$ cat src/rtl/spi_note_sender.sv
// SPI master (mode 0, no chip select) that serializes note commands into 48-bit packets.
// Optional command FIFO enabled by defining NOTE_SENDER_FIFO_EN; FIFO_DEPTH must be a power of two >= 2.
module spi_note_sender #(
  parameter int CLK_DIV    = 8,
  parameter int GAP_CYCLES = 64,
  parameter int FIFO_DEPTH = 4
) (
  input  logic        i_clk,
  input  logic        i_reset,
  input  logic        i_valid,
  output logic        o_ready,
  input  logic        i_note_status,
  input  logic [7:0]  i_voice_index,
  input  logic [31:0] i_tuning_code,
  input  logic [6:0]  i_velocity,
  output logic        o_SPI_sclk,
  output logic        o_SPI_mosi,
  output logic        o_busy,
  output logic        o_done
);

  typedef enum logic [1:0] {IDLE, LOW, HIGH, GAP} state_t;

  localparam logic [7:0]  DIV_LAST = 8'(CLK_DIV - 1);
  localparam logic [15:0] GAP_LAST = 16'(GAP_CYCLES - 1);
  localparam logic [5:0]  BIT_LAST = 6'd47;

  state_t      state_reg, state_next;
  logic [47:0] shift_reg, shift_next;
  logic [7:0]  div_reg, div_next;
  logic [5:0]  bit_reg, bit_next;
  logic [15:0] gap_reg, gap_next;

  logic [47:0] packet_in;
  logic [47:0] cmd_data;
  logic        cmd_avail;

  assign packet_in = {i_note_status, i_velocity, i_voice_index, i_tuning_code};

`ifdef NOTE_SENDER_FIFO_EN
  localparam int AW = $clog2(FIFO_DEPTH);

  logic [47:0]   fifo_mem [FIFO_DEPTH];
  logic [AW-1:0] wr_ptr_reg, rd_ptr_reg;
  logic [AW:0]   count_reg;
  logic          push, pop, fifo_empty;

  assign fifo_empty = (count_reg == '0);
  assign o_ready    = (count_reg != (AW+1)'(FIFO_DEPTH));
  assign push       = i_valid && o_ready;
  // The serializer drains the FIFO from its IDLE cycle, so only one idle cycle separates packets.
  assign pop        = (state_reg == IDLE) && !fifo_empty;
  assign cmd_avail  = !fifo_empty;
  assign cmd_data   = fifo_mem[rd_ptr_reg];
  assign o_busy     = (state_reg != IDLE) || !fifo_empty;

  always_ff @(posedge i_clk) begin
    if (push) begin
      fifo_mem[wr_ptr_reg] <= packet_in;
    end
  end

  always_ff @(posedge i_clk) begin
    if (i_reset) begin
      wr_ptr_reg <= '0;
      rd_ptr_reg <= '0;
      count_reg  <= '0;
    end else begin
      if (push) wr_ptr_reg <= wr_ptr_reg + 1'b1;
      if (pop)  rd_ptr_reg <= rd_ptr_reg + 1'b1;
      case ({push, pop})
        2'b10:   count_reg <= count_reg + 1'b1;
        2'b01:   count_reg <= count_reg - 1'b1;
        default: count_reg <= count_reg;
      endcase
    end
  end
`else
  assign o_ready   = (state_reg == IDLE);
  assign cmd_avail = i_valid;
  assign cmd_data  = packet_in;
  assign o_busy    = (state_reg != IDLE);
`endif

  always_ff @(posedge i_clk) begin
    if (i_reset) begin
      state_reg <= IDLE;
      shift_reg <= '0;
      div_reg   <= '0;
      bit_reg   <= '0;
      gap_reg   <= '0;
    end else begin
      state_reg <= state_next;
      shift_reg <= shift_next;
      div_reg   <= div_next;
      bit_reg   <= bit_next;
      gap_reg   <= gap_next;
    end
  end

  always_comb begin
    state_next = state_reg;
    shift_next = shift_reg;
    div_next   = div_reg;
    bit_next   = bit_reg;
    gap_next   = gap_reg;
    case (state_reg)
      IDLE: begin
        div_next = '0;
        bit_next = '0;
        gap_next = '0;
        if (cmd_avail) begin
          shift_next = cmd_data;
          state_next = LOW;
        end
      end
      LOW: begin
        if (div_reg == DIV_LAST) begin
          div_next   = '0;
          state_next = HIGH;
        end else begin
          div_next = div_reg + 8'd1;
        end
      end
      HIGH: begin
        if (div_reg == DIV_LAST) begin
          div_next   = '0;
          // Shifting at the end of HIGH keeps mosi stable for the whole high phase.
          shift_next = {shift_reg[46:0], 1'b0};
          if (bit_reg == BIT_LAST) begin
            bit_next   = '0;
            state_next = GAP;
          end else begin
            bit_next   = bit_reg + 6'd1;
            state_next = LOW;
          end
        end else begin
          div_next = div_reg + 8'd1;
        end
      end
      GAP: begin
        if (gap_reg == GAP_LAST) begin
          gap_next   = '0;
          state_next = IDLE;
        end else begin
          gap_next = gap_reg + 16'd1;
        end
      end
      default: state_next = IDLE;
    endcase
  end

  assign o_SPI_sclk = (state_reg == HIGH);
  assign o_SPI_mosi = ((state_reg == LOW) || (state_reg == HIGH)) && shift_reg[47];
  assign o_done     = (state_reg == GAP) && (gap_reg == GAP_LAST);

endmodule

$ cat config.mk
export PLATFORM = ihp-sg13g2
export DESIGN_NAME = spi_note_sender
export DESIGN_NICKNAME = d
export VERILOG_FILES = /design/src/rtl/spi_note_sender.sv
export SDC_FILE = /design/constraint.sdc
export NUM_CORES = 1
export LEC_CHECK = 0
export BUFFER_PORTS_ARGS = -buffer_cell sg13g2_buf_2
export CORE_MARGIN = 20
export CORE_UTILIZATION = 60
export CTS_BUF_LIST = sg13g2_buf_4 sg13g2_buf_8
export DETAILED_ROUTE_END_ITERATION = 8
export GPL_ROUTABILITY_DRIVEN = 0
export PLACE_DENSITY_LB_ADDON = 0.15
export SYNTH_ARGS = -nofsm -noshare
export SYNTH_HDL_FRONTEND = slang
export SYNTH_SLANG_ARGS = --single-unit
$ cat constraint.sdc
create_clock -name i_clk -period 3.5 [get_ports i_clk]
set_input_delay 0.7 -clock i_clk [delete_from_list [all_inputs] [get_ports i_clk]]
set_output_delay 0.7 -clock i_clk [all_outputs]
set_load 0.01 [all_outputs]
-- Word level (Yosys, flattened, before mapping)
Index checks and enable logic that the tools add are counted.
- muxes and demuxes: 16
- eq/ne operators: 10
- reduce and logical (&&, ||, !) cells: 12
- add/subtract/negate cells: 3
- operator list (kind ; count):
    48-bit two-way mux ; 2
    48-bit case mux with 2 select lines ; 1
    16-bit case mux with 2 select lines ; 1
    16-bit by 1-bit adder with 16-bit output, second input constant ; 1
    16-bit by 6-bit == test with 1-bit output, second input constant ; 1
    16-bit two-way mux ; 1
    8-bit case mux with 2 select lines ; 1
    6-bit two-way mux ; 2
    6-bit case mux with 2 select lines ; 1
    2-bit two-way mux ; 5
    8-bit by 1-bit adder with 8-bit output, second input constant ; 1
    8-bit by 3-bit == test with 1-bit output, second input constant ; 1
    8-bit two-way mux ; 1
    2-bit case mux with 4 select lines ; 1
    2-bit nonzero test ; 4
    6-bit by 1-bit adder with 6-bit output, second input constant ; 1
    6-bit == test, second input constant ; 1
    2-bit != test, second input constant ; 3
    2-bit == test, second input constant ; 2
    4-bit AND reduction ; 1
    3-bit AND reduction ; 1
    2-bit by 1-bit == test with 1-bit output, second input constant ; 1
    1-bit logical AND ; 2
    2-bit logical NOT ; 1
    other kinds (4) ; 4
- logic and storage cells: 46
- input bits: 51
- register bits: 80

-- Logic depth before layout (Yosys ltp)
Gate-level depths: netlist (run 1).
- word-level depth: 4
- gate-level depth with buffers: 8

-- Worst setup path after synthesis (run 1)
No wires, ideal clock.
- path kind: register -> output
- start: reg state_reg[1]
- end: out o_SPI_mosi
- cell stages (with the launch flop): 7
- data arrival time: 787 ps
- required time: 2800 ps
- setup slack: 2013 ps
- cells stage by stage: dfrbpq_1 > buf_4 > buf_1 > buf_2 > nor2_1 > o21ai_1 > inv_1
- longest elaborated chain between the ends: 3
- elaborated cells on any way between the ends: 4
- classes of those cells: eq/ne (2); reduce/logical (2)
- RTL lines (element ; line ; RTL):
    from (decl) ; 28 ; state_t state_reg, state_next;
    from (signal assigned) ; 93 ; state_reg <= state_next;
    2-bit by 1-bit == test with 1-bit output or 2-bit == test (tied branches) ; 154 ; assign o_SPI_mosi = ((state_reg == LOW) || (state_reg == HIGH)) && shift_reg[47];
    1-bit logical OR * ; 154 ;
    1-bit logical AND * ; 154 ;
    to (decl) ; 17 ; output logic o_SPI_mosi,
Every way passes the cells marked *; elsewhere a longest branch is shown, timed or not.

-- Worst setup path in the final report (run 1)
- start: reg gap_reg[1]
- end: out o_done
- longest elaborated chain between the ends: 2
- RTL lines (element ; line ; RTL):
    from (decl) ; 32 ; logic [15:0] gap_reg, gap_next;
    from (signal assigned) ; 97 ; gap_reg <= gap_next;
    16-bit by 6-bit == test with 1-bit output ; 155 ; assign o_done = (state_reg == GAP) && (gap_reg == GAP_LAST);
    1-bit logical AND ; 155 ;
    to (decl) ; 19 ; output logic o_done
Every way passes these cells.

==> results of run 1 <==
==> power breakdown <==
| part | total, mW | internal (mW) | switching, mW |
|---|---|---|---|
| sequential | 1.31 | 1.29 | 0.0175 |
| clock | 0.575 | 0.344 | 0.230 |
| combinational | 0.145 | 0.0616 | 0.0835 |
==> cells in the mapped netlist (3+ instances only) <==
| cell | instances | area (sq um) |
|---|---|---|
| sg13g2_xor2_1 | 5 | 72.6 |
| sg13g2_nor3_1 | 37 | 336 |
| sg13g2_mux2_1 | 52 | 943 |
| sg13g2_mux2_2 | 3 | 59.9 |
| sg13g2_buf_2 | 3 | 27.2 |
| sg13g2_nand4_1 | 9 | 98.0 |
| sg13g2_nor2_1 | 125 | 907 |
| sg13g2_nand2_1 | 17 | 123 |
| sg13g2_a21oi_1 | 25 | 227 |
| sg13g2_nand3_1 | 25 | 227 |
| sg13g2_o21ai_1 | 10 | 90.7 |
| sg13g2_dfrbpq_1 | 80 | 3920 |
| sg13g2_xnor2_1 | 4 | 58.1 |
| sg13g2_buf_8 | 8 | 189 |
| sg13g2_inv_2 | 3 | 21.8 |
| sg13g2_nor2b_1 | 5 | 45.4 |
| sg13g2_nor3_2 | 19 | 310 |
| sg13g2_buf_1 | 19 | 138 |
| sg13g2_inv_1 | 10 | 54.4 |
| sg13g2_nand2b_1 | 3 | 27.2 |
| sg13g2_and2_1 | 8 | 72.6 |
| sg13g2_buf_4 | 4 | 58.1 |
| sg13g2_a22oi_1 | 5 | 54.2 |
==> cell families (layout without fill, tap and decap cells) <==
| group | after synthesis | after routing | synth area share [%] |
|---|---|---|---|
| flip-flops | 80 | 80 | 46.8 |
| AND/OR/NAND/NOR | 256 | 256 | 27.0 |
| XOR/XNOR | 9 | 9 | 1.56 |
| buffers and inverters | 51 | 127 | 7.26 |
| multiplexers | 55 | 55 | 12.0 |
| AO/OA/AOI/OAI | 45 | 45 | 5.27 |
| other | 1 | 80 | 0.0867 |
==> worst register-to-register path, stage delays in order, from the launching register on <==
cell	delay (ns)
sg13g2_dfrbpq_1	0.20
sg13g2_nor4_2	0.24
sg13g2_nand4_1	0.36
sg13g2_a21oi_2	0.13
sg13g2_buf_1	0.19
sg13g2_buf_1	0.19
sg13g2_buf_1	0.20
sg13g2_nor2_1	0.09
sg13g2_nor3_2	0.10
==> worst max path at each step <==
stage | start | endpoint | slack [ns]
4_1_cts | gap_reg[0] | o_done | 1.37
3_3_place_gp | i_valid | shift_reg[23] | 1.69
5_1_grt | gap_reg[0] | o_done | 1.27
2_1_floorplan | state_reg[1] | o_SPI_mosi | 2.01
3_5_place_dp | i_valid | shift_reg[22] | 1.62
6_report | gap_reg[1] | o_done | 1.36
==> layout make-up <==
| cell class | instances | share of cell area, % |
|---|---|---|
| tie cells | 80 | 6.04 |
| multi-input cells | 365 | 39.9 |
| repair buffers | 97 | 8.37 |
| inverters | 13 | 0.793 |
| clock buffers | 17 | 4.08 |
| flip-flops and latches | 80 | 40.8 |
==> stage by stage <==
step	total power, mW	hold WS, ns	cell area [sq um]	cells	utilization (%)
3_5_place_dp	1.46	0.305	9220	635	69.1
5_1_grt	2.09	0.327	9610	652	72.0
6_report	2.03	0.307	9610	652	72.0
3_3_place_gp	1.46	0.301	9220	635	69.1
4_1_cts	2.04	0.315	9610	652	72.0
2_1_floorplan	1.43	0.286	8940	576	-
==> metal layers <==
layer   GRT usage, %  up-vias
Metal1             -     1983
Metal2          21.2     1640
Metal3          12.0       73
Metal4         0.130        3
Metal5             0        -
==> out/results.txt, run 1 <==
outcome: complete, but fails checks
failing checks: fanout limit
flip-flop cell with the highest count after synthesis: sg13g2_dfrbpq_1
number of instances resized during post-cts repair: 0
# H-tree levels: 4
Worst R2R Path Depth: 8
first-pass GRT wire length: 23100 microns
critical path capture point type: output port
total Metal3 wirelength after detailed routing: 5870 microns
wire length on Metal2: 8010 microns
syn_area_per_cell: 16.8 sq um
min-delay worst type: flip-flop to flip-flop
Slew @ Worst Pin: 0.323 ns
number of hold-slack violations in the final timing report: 0
Peak Freq: 468 MHz
final clock period utilization by the worst path: 61.1%
startpoint-to-endpoint class of the critical path: flip-flop to output port
Worst Setup Slack, final: 1.36 ns
area taken by flip-flops and latches: 3920 sq um
power density over cell area: 211 nW/um^2
count of max-cap constraint violations: 0
Tot GR Track Use: 8.05%
setup_tns: 0 ns
data required time of the worst path: 2.80 ns
Clock Skew: 0.00258 ns
area of the core: 13300 sq um
number of endpoints failing setup at the final stage: 0
library cells used by synthesis: 34
I/O pin cnt: 56
total via count in the routed design: 3699
Critical Path Slowest Stage Cell: sg13g2_nand3_1
Synth warnings: 1
capturing point of the worst reg2reg path: shift_reg[25]
row count: 30
Port Buf Inserts: 55
launching point of the worst reg2reg path: div_reg[6]
most frequent cells in the layout: sg13g2_nor2_1 (125), sg13g2_dfrbpq_1 (80), sg13g2_tiehi (80)
Chip Height: 158 microns
clock tree from TritonCTS: done
slowest stage delay, CP: 0.29 ns
combined buffer and inverter count along the critical path: 1
number of instances in the synthesized netlist: 497
worst vdd rail ir drop: 5.80 mV
cell breakdown of the critical path: nand3_1, nor3_1, nand2b_1, nor2_1, buf_2
count of TritonRoute iterations in the first routing pass: 4
share of cells above drive strength 1: 15.3%
buffer type at the clock tree root: sg13g2_buf_4
sequential cell area fraction in the yosys report: 46.8%
cell depth of the worst setup path: 5
Clk Latency, worst-skew pair: 0.33 ns
postcts setup bufs: 0
unrepaired setup endpoints after global routing: no
leading cell type in the layout, fill and taps excluded: sg13g2_nor2_1
remaining global-route overflow: 0
DR top layer: Metal5
aggregate routed wire length: 14300 microns
end of the worst hold path: shift_reg[0]
filler cell count: 620
biggest fanout along the worst timing path: 7
kind of launch point of the worst setup path: flip-flop
relative slew slack: 87.1%
DRC violation count after routing: 0
Post-Synthesis Cell Area: 8370 sq um
CTS Sinks: 80
remaining antenna violation count after routing: 0
Worst Path Arrival: 1.44 ns
# diodes: 0
Avg WL per Cell: 21.9 microns
post-detail-place hpwl: 11000 microns
post-synthesis register bit count: 80
min Tclk post-route: 2.14 ns
clock-pin transition on the worst setup and hold timing paths: 0.03 ns
critical hold path startpoint: shift_reg[0]
Final nets: 705
detail-routed via count per cell: 5.67
number of flip-flops under the largest register name: 48
maximum number of pins on one net before global-route repair: 17
DR iter-0 viols: 225
vias in the first global route: 3790
Tapcells: 0
area occupied by multi-input gates: 3840 sq um
depth of the worst hold-timing path: 2
total leakage power: 280 nW
area overhead of the layout relative to synthesis: 14.8%
initial standard-cell utilization of the core: 62.8%
post-cts hold buffer count: 0
Die Width: 158 microns
number of buffers created by CTS: 17
Max Buffers Root-to-Sink: 2
length of routed Metal4 wiring: 349 microns
CP top delay family: simple AND/OR/NAND/NOR gates
worst setup timing slack at the placement stage: 1.62 ns
floorplan die area: 25000 sq um
worst reg2reg setup slack: 1.68 ns
Pins Over Slew Limit: 0
initial antenna violation count: 0
number of max-fanout violations in the final report: 1
Power figures use the tool's default switching activity.
==> run 2: changes to the inputs <==
- ABC_AREA: default -> 1
- CORE_UTILIZATION: 60 -> 54
- clock period: 3.5 -> 1.8 ns (I/O delays scaled with it)
==> run 2 against run 1 <==
Effect of this change:
- the flow still finishes with violations (fanout limit)
- worst hold slack got worse by 0.10 ns
- cell count up 1.5%
- synthesized cell count shrank 1.6%
- critical path depth is the same
- sequential share of layout area is 2.4 points higher
==> out/results.txt, run 2 <==
maximum number of pins on one net before global-route repair: 17
Slew @ Worst Pin: 0.343 ns
length of routed Metal4 wiring: 246 microns
critical path capture point type: output port
library cells used by synthesis: 28
Tapcells: 0
post-detail-place hpwl: 10300 microns
worst reg2reg setup slack: 0.21 ns
outcome: complete, but fails checks
initial standard-cell utilization of the core: 57.0%
Final nets: 715
area overhead of the layout relative to synthesis: 18.5%
total via count in the routed design: 3663
relative slew slack: 86.3%
row count: 30
Clk Latency, worst-skew pair: 0.33 ns
data required time of the worst path: 1.44 ns
count of TritonRoute iterations in the first routing pass: 4
share of cells above drive strength 1: 14.2%
clock-pin transition on the worst setup and hold timing paths: 0.03 ns
Synth area leader: sg13g2_dfrbpq_1
sequential cell area fraction in the yosys report: 51.1%
startpoint-to-endpoint class of the critical path: flip-flop to output port
count of max-cap constraint violations: 0
leading cell type in the layout, fill and taps excluded: sg13g2_a21oi_1
unrepaired setup endpoints after global routing: no
post-cts hold buffer count: 0
global-route Metal2 utilization: 18.9%
CTS Sinks: 80
aggregate routed wire length: 13000 microns
total Metal3 wirelength after detailed routing: 5390 microns
flip-flop cell with the highest count after synthesis: sg13g2_dfrbpq_1
detail-routed via count per cell: 5.53
kind of launch point of the worst setup path: flip-flop
Clock Skew: 0.00291 ns
Avg WL per Cell: 19.6 microns
remaining global-route overflow: 0
post-synthesis register bit count: 80
number of flip-flops under the largest register name: 48
Worst Path Arrival: 1.30 ns
setup_tns: 0 ns
# diodes: 0
I/O pin cnt: 56
wire length on Metal2: 7310 microns
Port Buf Inserts: 55
Metal3 Usage GRT: 10.4%
Post-Synthesis Cell Area: 7670 sq um
Metal4 track demand over resource: 0%
Die Width: 159 microns
Synth warnings: 1
number of endpoints failing setup at the final stage: 0
floorplan die area: 25300 sq um
first-pass GRT wire length: 21000 microns
initial antenna violation count: 0
most frequent cells in the layout: sg13g2_a21oi_1 (119), sg13g2_tiehi (80), sg13g2_dfrbpq_1 (78)
number of instances in the synthesized netlist: 489
most frequent cell after synthesis: sg13g2_a21oi_1
fraction of synthesized cell area taken by the top area cell type: 51.1%
biggest fanout along the worst timing path: 7
Max Buffers Root-to-Sink: 2
syn_area_per_cell: 15.7 sq um
final clock period utilization by the worst path: 92.1%
leading post-synthesis cells by instance count: sg13g2_a21oi_1 (119), sg13g2_dfrbpq_1 (80), sg13g2_o21ai_1 (61)
number of hold-slack violations in the final timing report: 0
failing checks: fanout limit
remaining antenna violation count after routing: 0
Total Power Consumption: 5.84 mW
min-delay worst type: input pin to flip-flop
min Tclk post-route: 1.66 ns
Peak Freq: 603 MHz
worst vdd rail ir drop: 12.6 mV
cells taking the most area after synthesis: sg13g2_dfrbpq_1 (51%), sg13g2_a21oi_1 (14%), sg13g2_o21ai_1 (7.2%)
Pins Over Slew Limit: 0
DRC violation count after routing: 0
Tot GR Track Use: 7.07%
most congested layer reported by global routing: Metal2
total leakage power: 313 nW
number of buffers created by CTS: 17
number of max-fanout violations in the final report: 1
area of the core: 13400 sq um
# H-tree levels: 4
clock tree from TritonCTS: done
power density over cell area: 642 nW/um^2
vias in the first global route: 3500
DR iter-0 viols: 212
buffer type at the clock tree root: sg13g2_buf_4
Chip Height: 159 microns
==> run 2: cell types whose count changed after synthesis, moves of 28 or more <==
cell / before / now
sg13g2_nor2_1: 125 / 29
sg13g2_a21oi_1: 25 / 119
sg13g2_mux2_1: 52 / 0
sg13g2_o21ai_1: 10 / 61
sg13g2_nor2b_1: 5 / 51
sg13g2_nor3_1: 37 / 9
==> run 2: worst max-delay path, cell delays in order (launching register included) <==
cell,delay [ns]
sg13g2_dfrbpq_1,0.22
sg13g2_inv_1,0.06
sg13g2_nor2_1,0.28
sg13g2_nor2_1,0.21
sg13g2_nor2b_1,0.10
sg13g2_buf_2,0.11
==> run 2: timing repair <==
item,4_1_cts,5_1_grt
setup buffers,1,3
setup endpoints to repair,1,1
pin swaps,1,3
gates resized for setup,0,4
hold endpoints to repair,0,0
==> run 2: worst paths after layout <==
check	from	to	cells after the start
setup / recovery	state_reg[1]	o_SPI_mosi	5
hold / removal	i_reset	gap_reg[1]	2
setup reg to reg	div_reg[6]	shift_reg[27]	9
hold reg to reg	bit_reg[2]	bit_reg[2]	2
==> run 2: report_power, final <==
| part | switching (mW) | internal [mW] |
|---|---|---|
| sequential | 0.187 | 3.11 |
| combinational | 0.935 | 0.493 |
| clock | 0.437 | 0.669 |
==> run 2: cells by family (layout without fill, tap and decap cells) <==
kind of cell    Yosys count  in the layout  synth area share, %
flops                    80             80                 51.1
compound gates          189            189                 22.7
simple gates            154            154                 17.7
other cells               1             80               0.0946
buf+inv                  65            159                 8.40
==> run 2: cell type report <==
| class | count | area, sq um |
|---|---|---|
| fillers | 685 | 4360 |
| inverters | 34 | 200 |
| repair buffers | 108 | 891 |
| clock buffers | 17 | 392 |
| tie cells | 80 | 581 |
| multi-input cells | 343 | 3100 |
| flip-flops and latches | 80 | 3920 |
==> run 2: layer usage <==
layer	share of wire, %	vias to the layer above
Metal2	56	1590
Metal5	0.023	-
Metal3	42	66
Metal4	1.9	2
Metal1	-	2005
==> run 2: through the flow <==
stage	area [sq um]	setup slack, ns	util (%)	cells	hold slack [ns]
after floorplan	8240	0.585	-	568	0.262
after global placement	8660	0.335	64.4	641	0.278
after detailed placement	8660	0.234	64.4	641	0.277
after CTS	9060	0.0267	67.4	659	0.198
after global routing	9090	0.0229	67.6	662	0.191
final	9090	0.142	67.6	662	0.207
==> run 3: changes to the inputs <==
- CORE_MARGIN: 20 -> 22
- SKIP_CTS_REPAIR_TIMING: default -> 1
==> run 3 against run 2 <==
Effect of this change:
- the run still ends with fanout limit unresolved
- wire length is 1.6% higher
- sequential share of layout area fell by 0.066 points
- core utilization fell by 2.4 points
- flip-flop and latch count stayed put
- clock-buffer cell count is the same
- maximum frequency fell by 0.22%
- worst setup slack lost 0.0036 ns
- register-to-register slack hardly changed
- critical path type unchanged
- critical endpoint is now o_done
==> out/results.txt, run 3 (synthesis results as in run 2) <==
I/O pin cnt: 56
Cells after DPL: 642
failing checks: fanout limit
count of max-cap constraint violations: 0
Final nets: 717
post-layout utilization of the core: 65.2%
leading cell type in the layout, fill and taps excluded: sg13g2_a21oi_1
Peak Freq: 602 MHz
filler cell count: 760
detail-routed via count per cell: 5.53
buffer type at the clock tree root: sg13g2_buf_4
Tot GR Track Use: 6.81%
Port Buf Inserts: 55
final std cells w/o fill: 664
Tapcells: 0
number of max-fanout violations in the final report: 1
min Tclk post-route: 1.66 ns
Worst Path Arrival: 1.30 ns
Clk Latency, worst-skew pair: 0.33 ns
Clock Skew: 0.00271 ns
switching power: 1.58 mW
setup_tns: 0 ns
initial standard-cell utilization of the core: 55.0%
# diodes: 0
Chip Height: 163 microns
remaining global-route overflow: 0
outcome: complete, but fails checks
count of TritonRoute iterations in the first routing pass: 4
Max Buffers Root-to-Sink: 2
DRC violation count after routing: 0
biggest fanout along the worst timing path: 5
unrepaired setup endpoints after global routing: no
min-delay worst type: input pin to flip-flop
Slew @ Worst Pin: 0.253 ns
# H-tree levels: 4
power density over cell area: 644 nW/um^2
total Metal3 wirelength after detailed routing: 5410 microns
clock tree from TritonCTS: done
part of the total power dissipated in the clock network: 18.9%
most frequent cells in the layout: sg13g2_a21oi_1 (119), sg13g2_dfrbpq_1 (80), sg13g2_tiehi (80)
Power Internal: 4.28 mW
row count: 31
length of routed Metal4 wiring: 329 microns
aggregate routed wire length: 13200 microns
relative contribution of sequential cells to total power: 56.4%
area taken by flip-flops and latches: 3920 sq um
final clock period utilization by the worst path: 92.3%
relative slew slack: 89.9%
number of buffers created by CTS: 17
DR iter-0 viols: 169
Comb power frac: 24.7%
clock-pin transition on the worst setup and hold timing paths: 0.03 ns
CTS Sinks: 80
area of the core: 13900 sq um
critical path capture point type: output port
number of endpoints failing setup at the final stage: 0
Pins Over Slew Limit: 0
Avg WL per Cell: 19.8 microns
total leakage power: 337 nW
floorplan die area: 26600 sq um
total via count in the routed design: 3670
share of cells above drive strength 1: 13.4%
data required time of the worst path: 1.44 ns
Sw Share: 26.9%
Total Power Consumption: 5.85 mW
area overhead of the layout relative to synthesis: 18.6%
initial antenna violation count: 0
area occupied by multi-input gates: 3100 sq um
maximum number of pins on one net before global-route repair: 17
post-detail-place hpwl: 10400 microns
kind of launch point of the worst setup path: flip-flop
remaining antenna violation count after routing: 0
worst vdd rail ir drop: 5.43 mV
first-pass GRT wire length: 21100 microns
Die Width: 163 microns
number of hold-slack violations in the final timing report: 0
startpoint-to-endpoint class of the critical path: flip-flop to output port
vias in the first global route: 3610
number of flip-flops under the largest register name: 48
wire length on Metal2: 7430 microns
## run 3: changes by cell type in the layout (fill, tap and decap cells not counted), sizes merged
cell | previous run | this run
buf | 125 | 127
## run 3: worst paths after layout
kind | slack, ns | from | depth (start not counted) | end
worst min-delay path | 0.22 | i_reset | 2 | state_reg[0]
worst max-delay path | 0.14 | gap_reg[0] | 7 | o_done
worst min register to register | 0.29 | bit_reg[1] | 2 | bit_reg[1]
worst max register to register | 0.22 | div_reg[6] | 9 | shift_reg[9]
## run 3: per-layer routing
metal   global-route usage [%]  up-vias  share of wire, %
Metal1                       -     2004                 -
Metal2                    17.4     1606                56
Metal3                    10.4       60                41
Metal4                   0.364        0               2.5
Metal5                       0        -                 0
## run 3: through the flow
stage          instance area, sq um  setup WS [ns]  hold WS (ns)
3_5_place_dp                   8660          0.252         0.282
5_1_grt                        9090         0.0322         0.220
6_report                       9090          0.139         0.222
2_1_floorplan                  8240          0.585         0.262
4_1_cts                        9050         0.0366         0.217
3_3_place_gp                   8660          0.332         0.273
## run 3: final cells by class
class | instances | share of cell area (%)
Inverter | 34 | 2.17
Clock buffer | 17 | 4.31
Timing Repair Buffer | 110 | 9.92
Sequential cell | 80 | 43.1
Multi-Input combinational cell | 343 | 34.1
Tie cell | 80 | 6.38
## run 3: power groups by stage
stage               Clock [mW]  Combinational (mW)  Sequential (mW)
floorplan                    0                1.36             3.27
global placement             0                1.38             3.32
detailed placement           0                1.44             3.33
CTS                       1.14                1.45             3.30
global route              1.20                1.64             3.34
finish                    1.11                1.45             3.30
## run 3: critical path: stages, from the launching register on
cell             delay, ns
sg13g2_dfrbpq_1       0.22
sg13g2_nand3_1        0.14
sg13g2_nor3_2         0.14
sg13g2_inv_1          0.09
sg13g2_nor2_2         0.07
sg13g2_nand3_1        0.11
sg13g2_nor2_1         0.09
sg13g2_buf_2          0.11
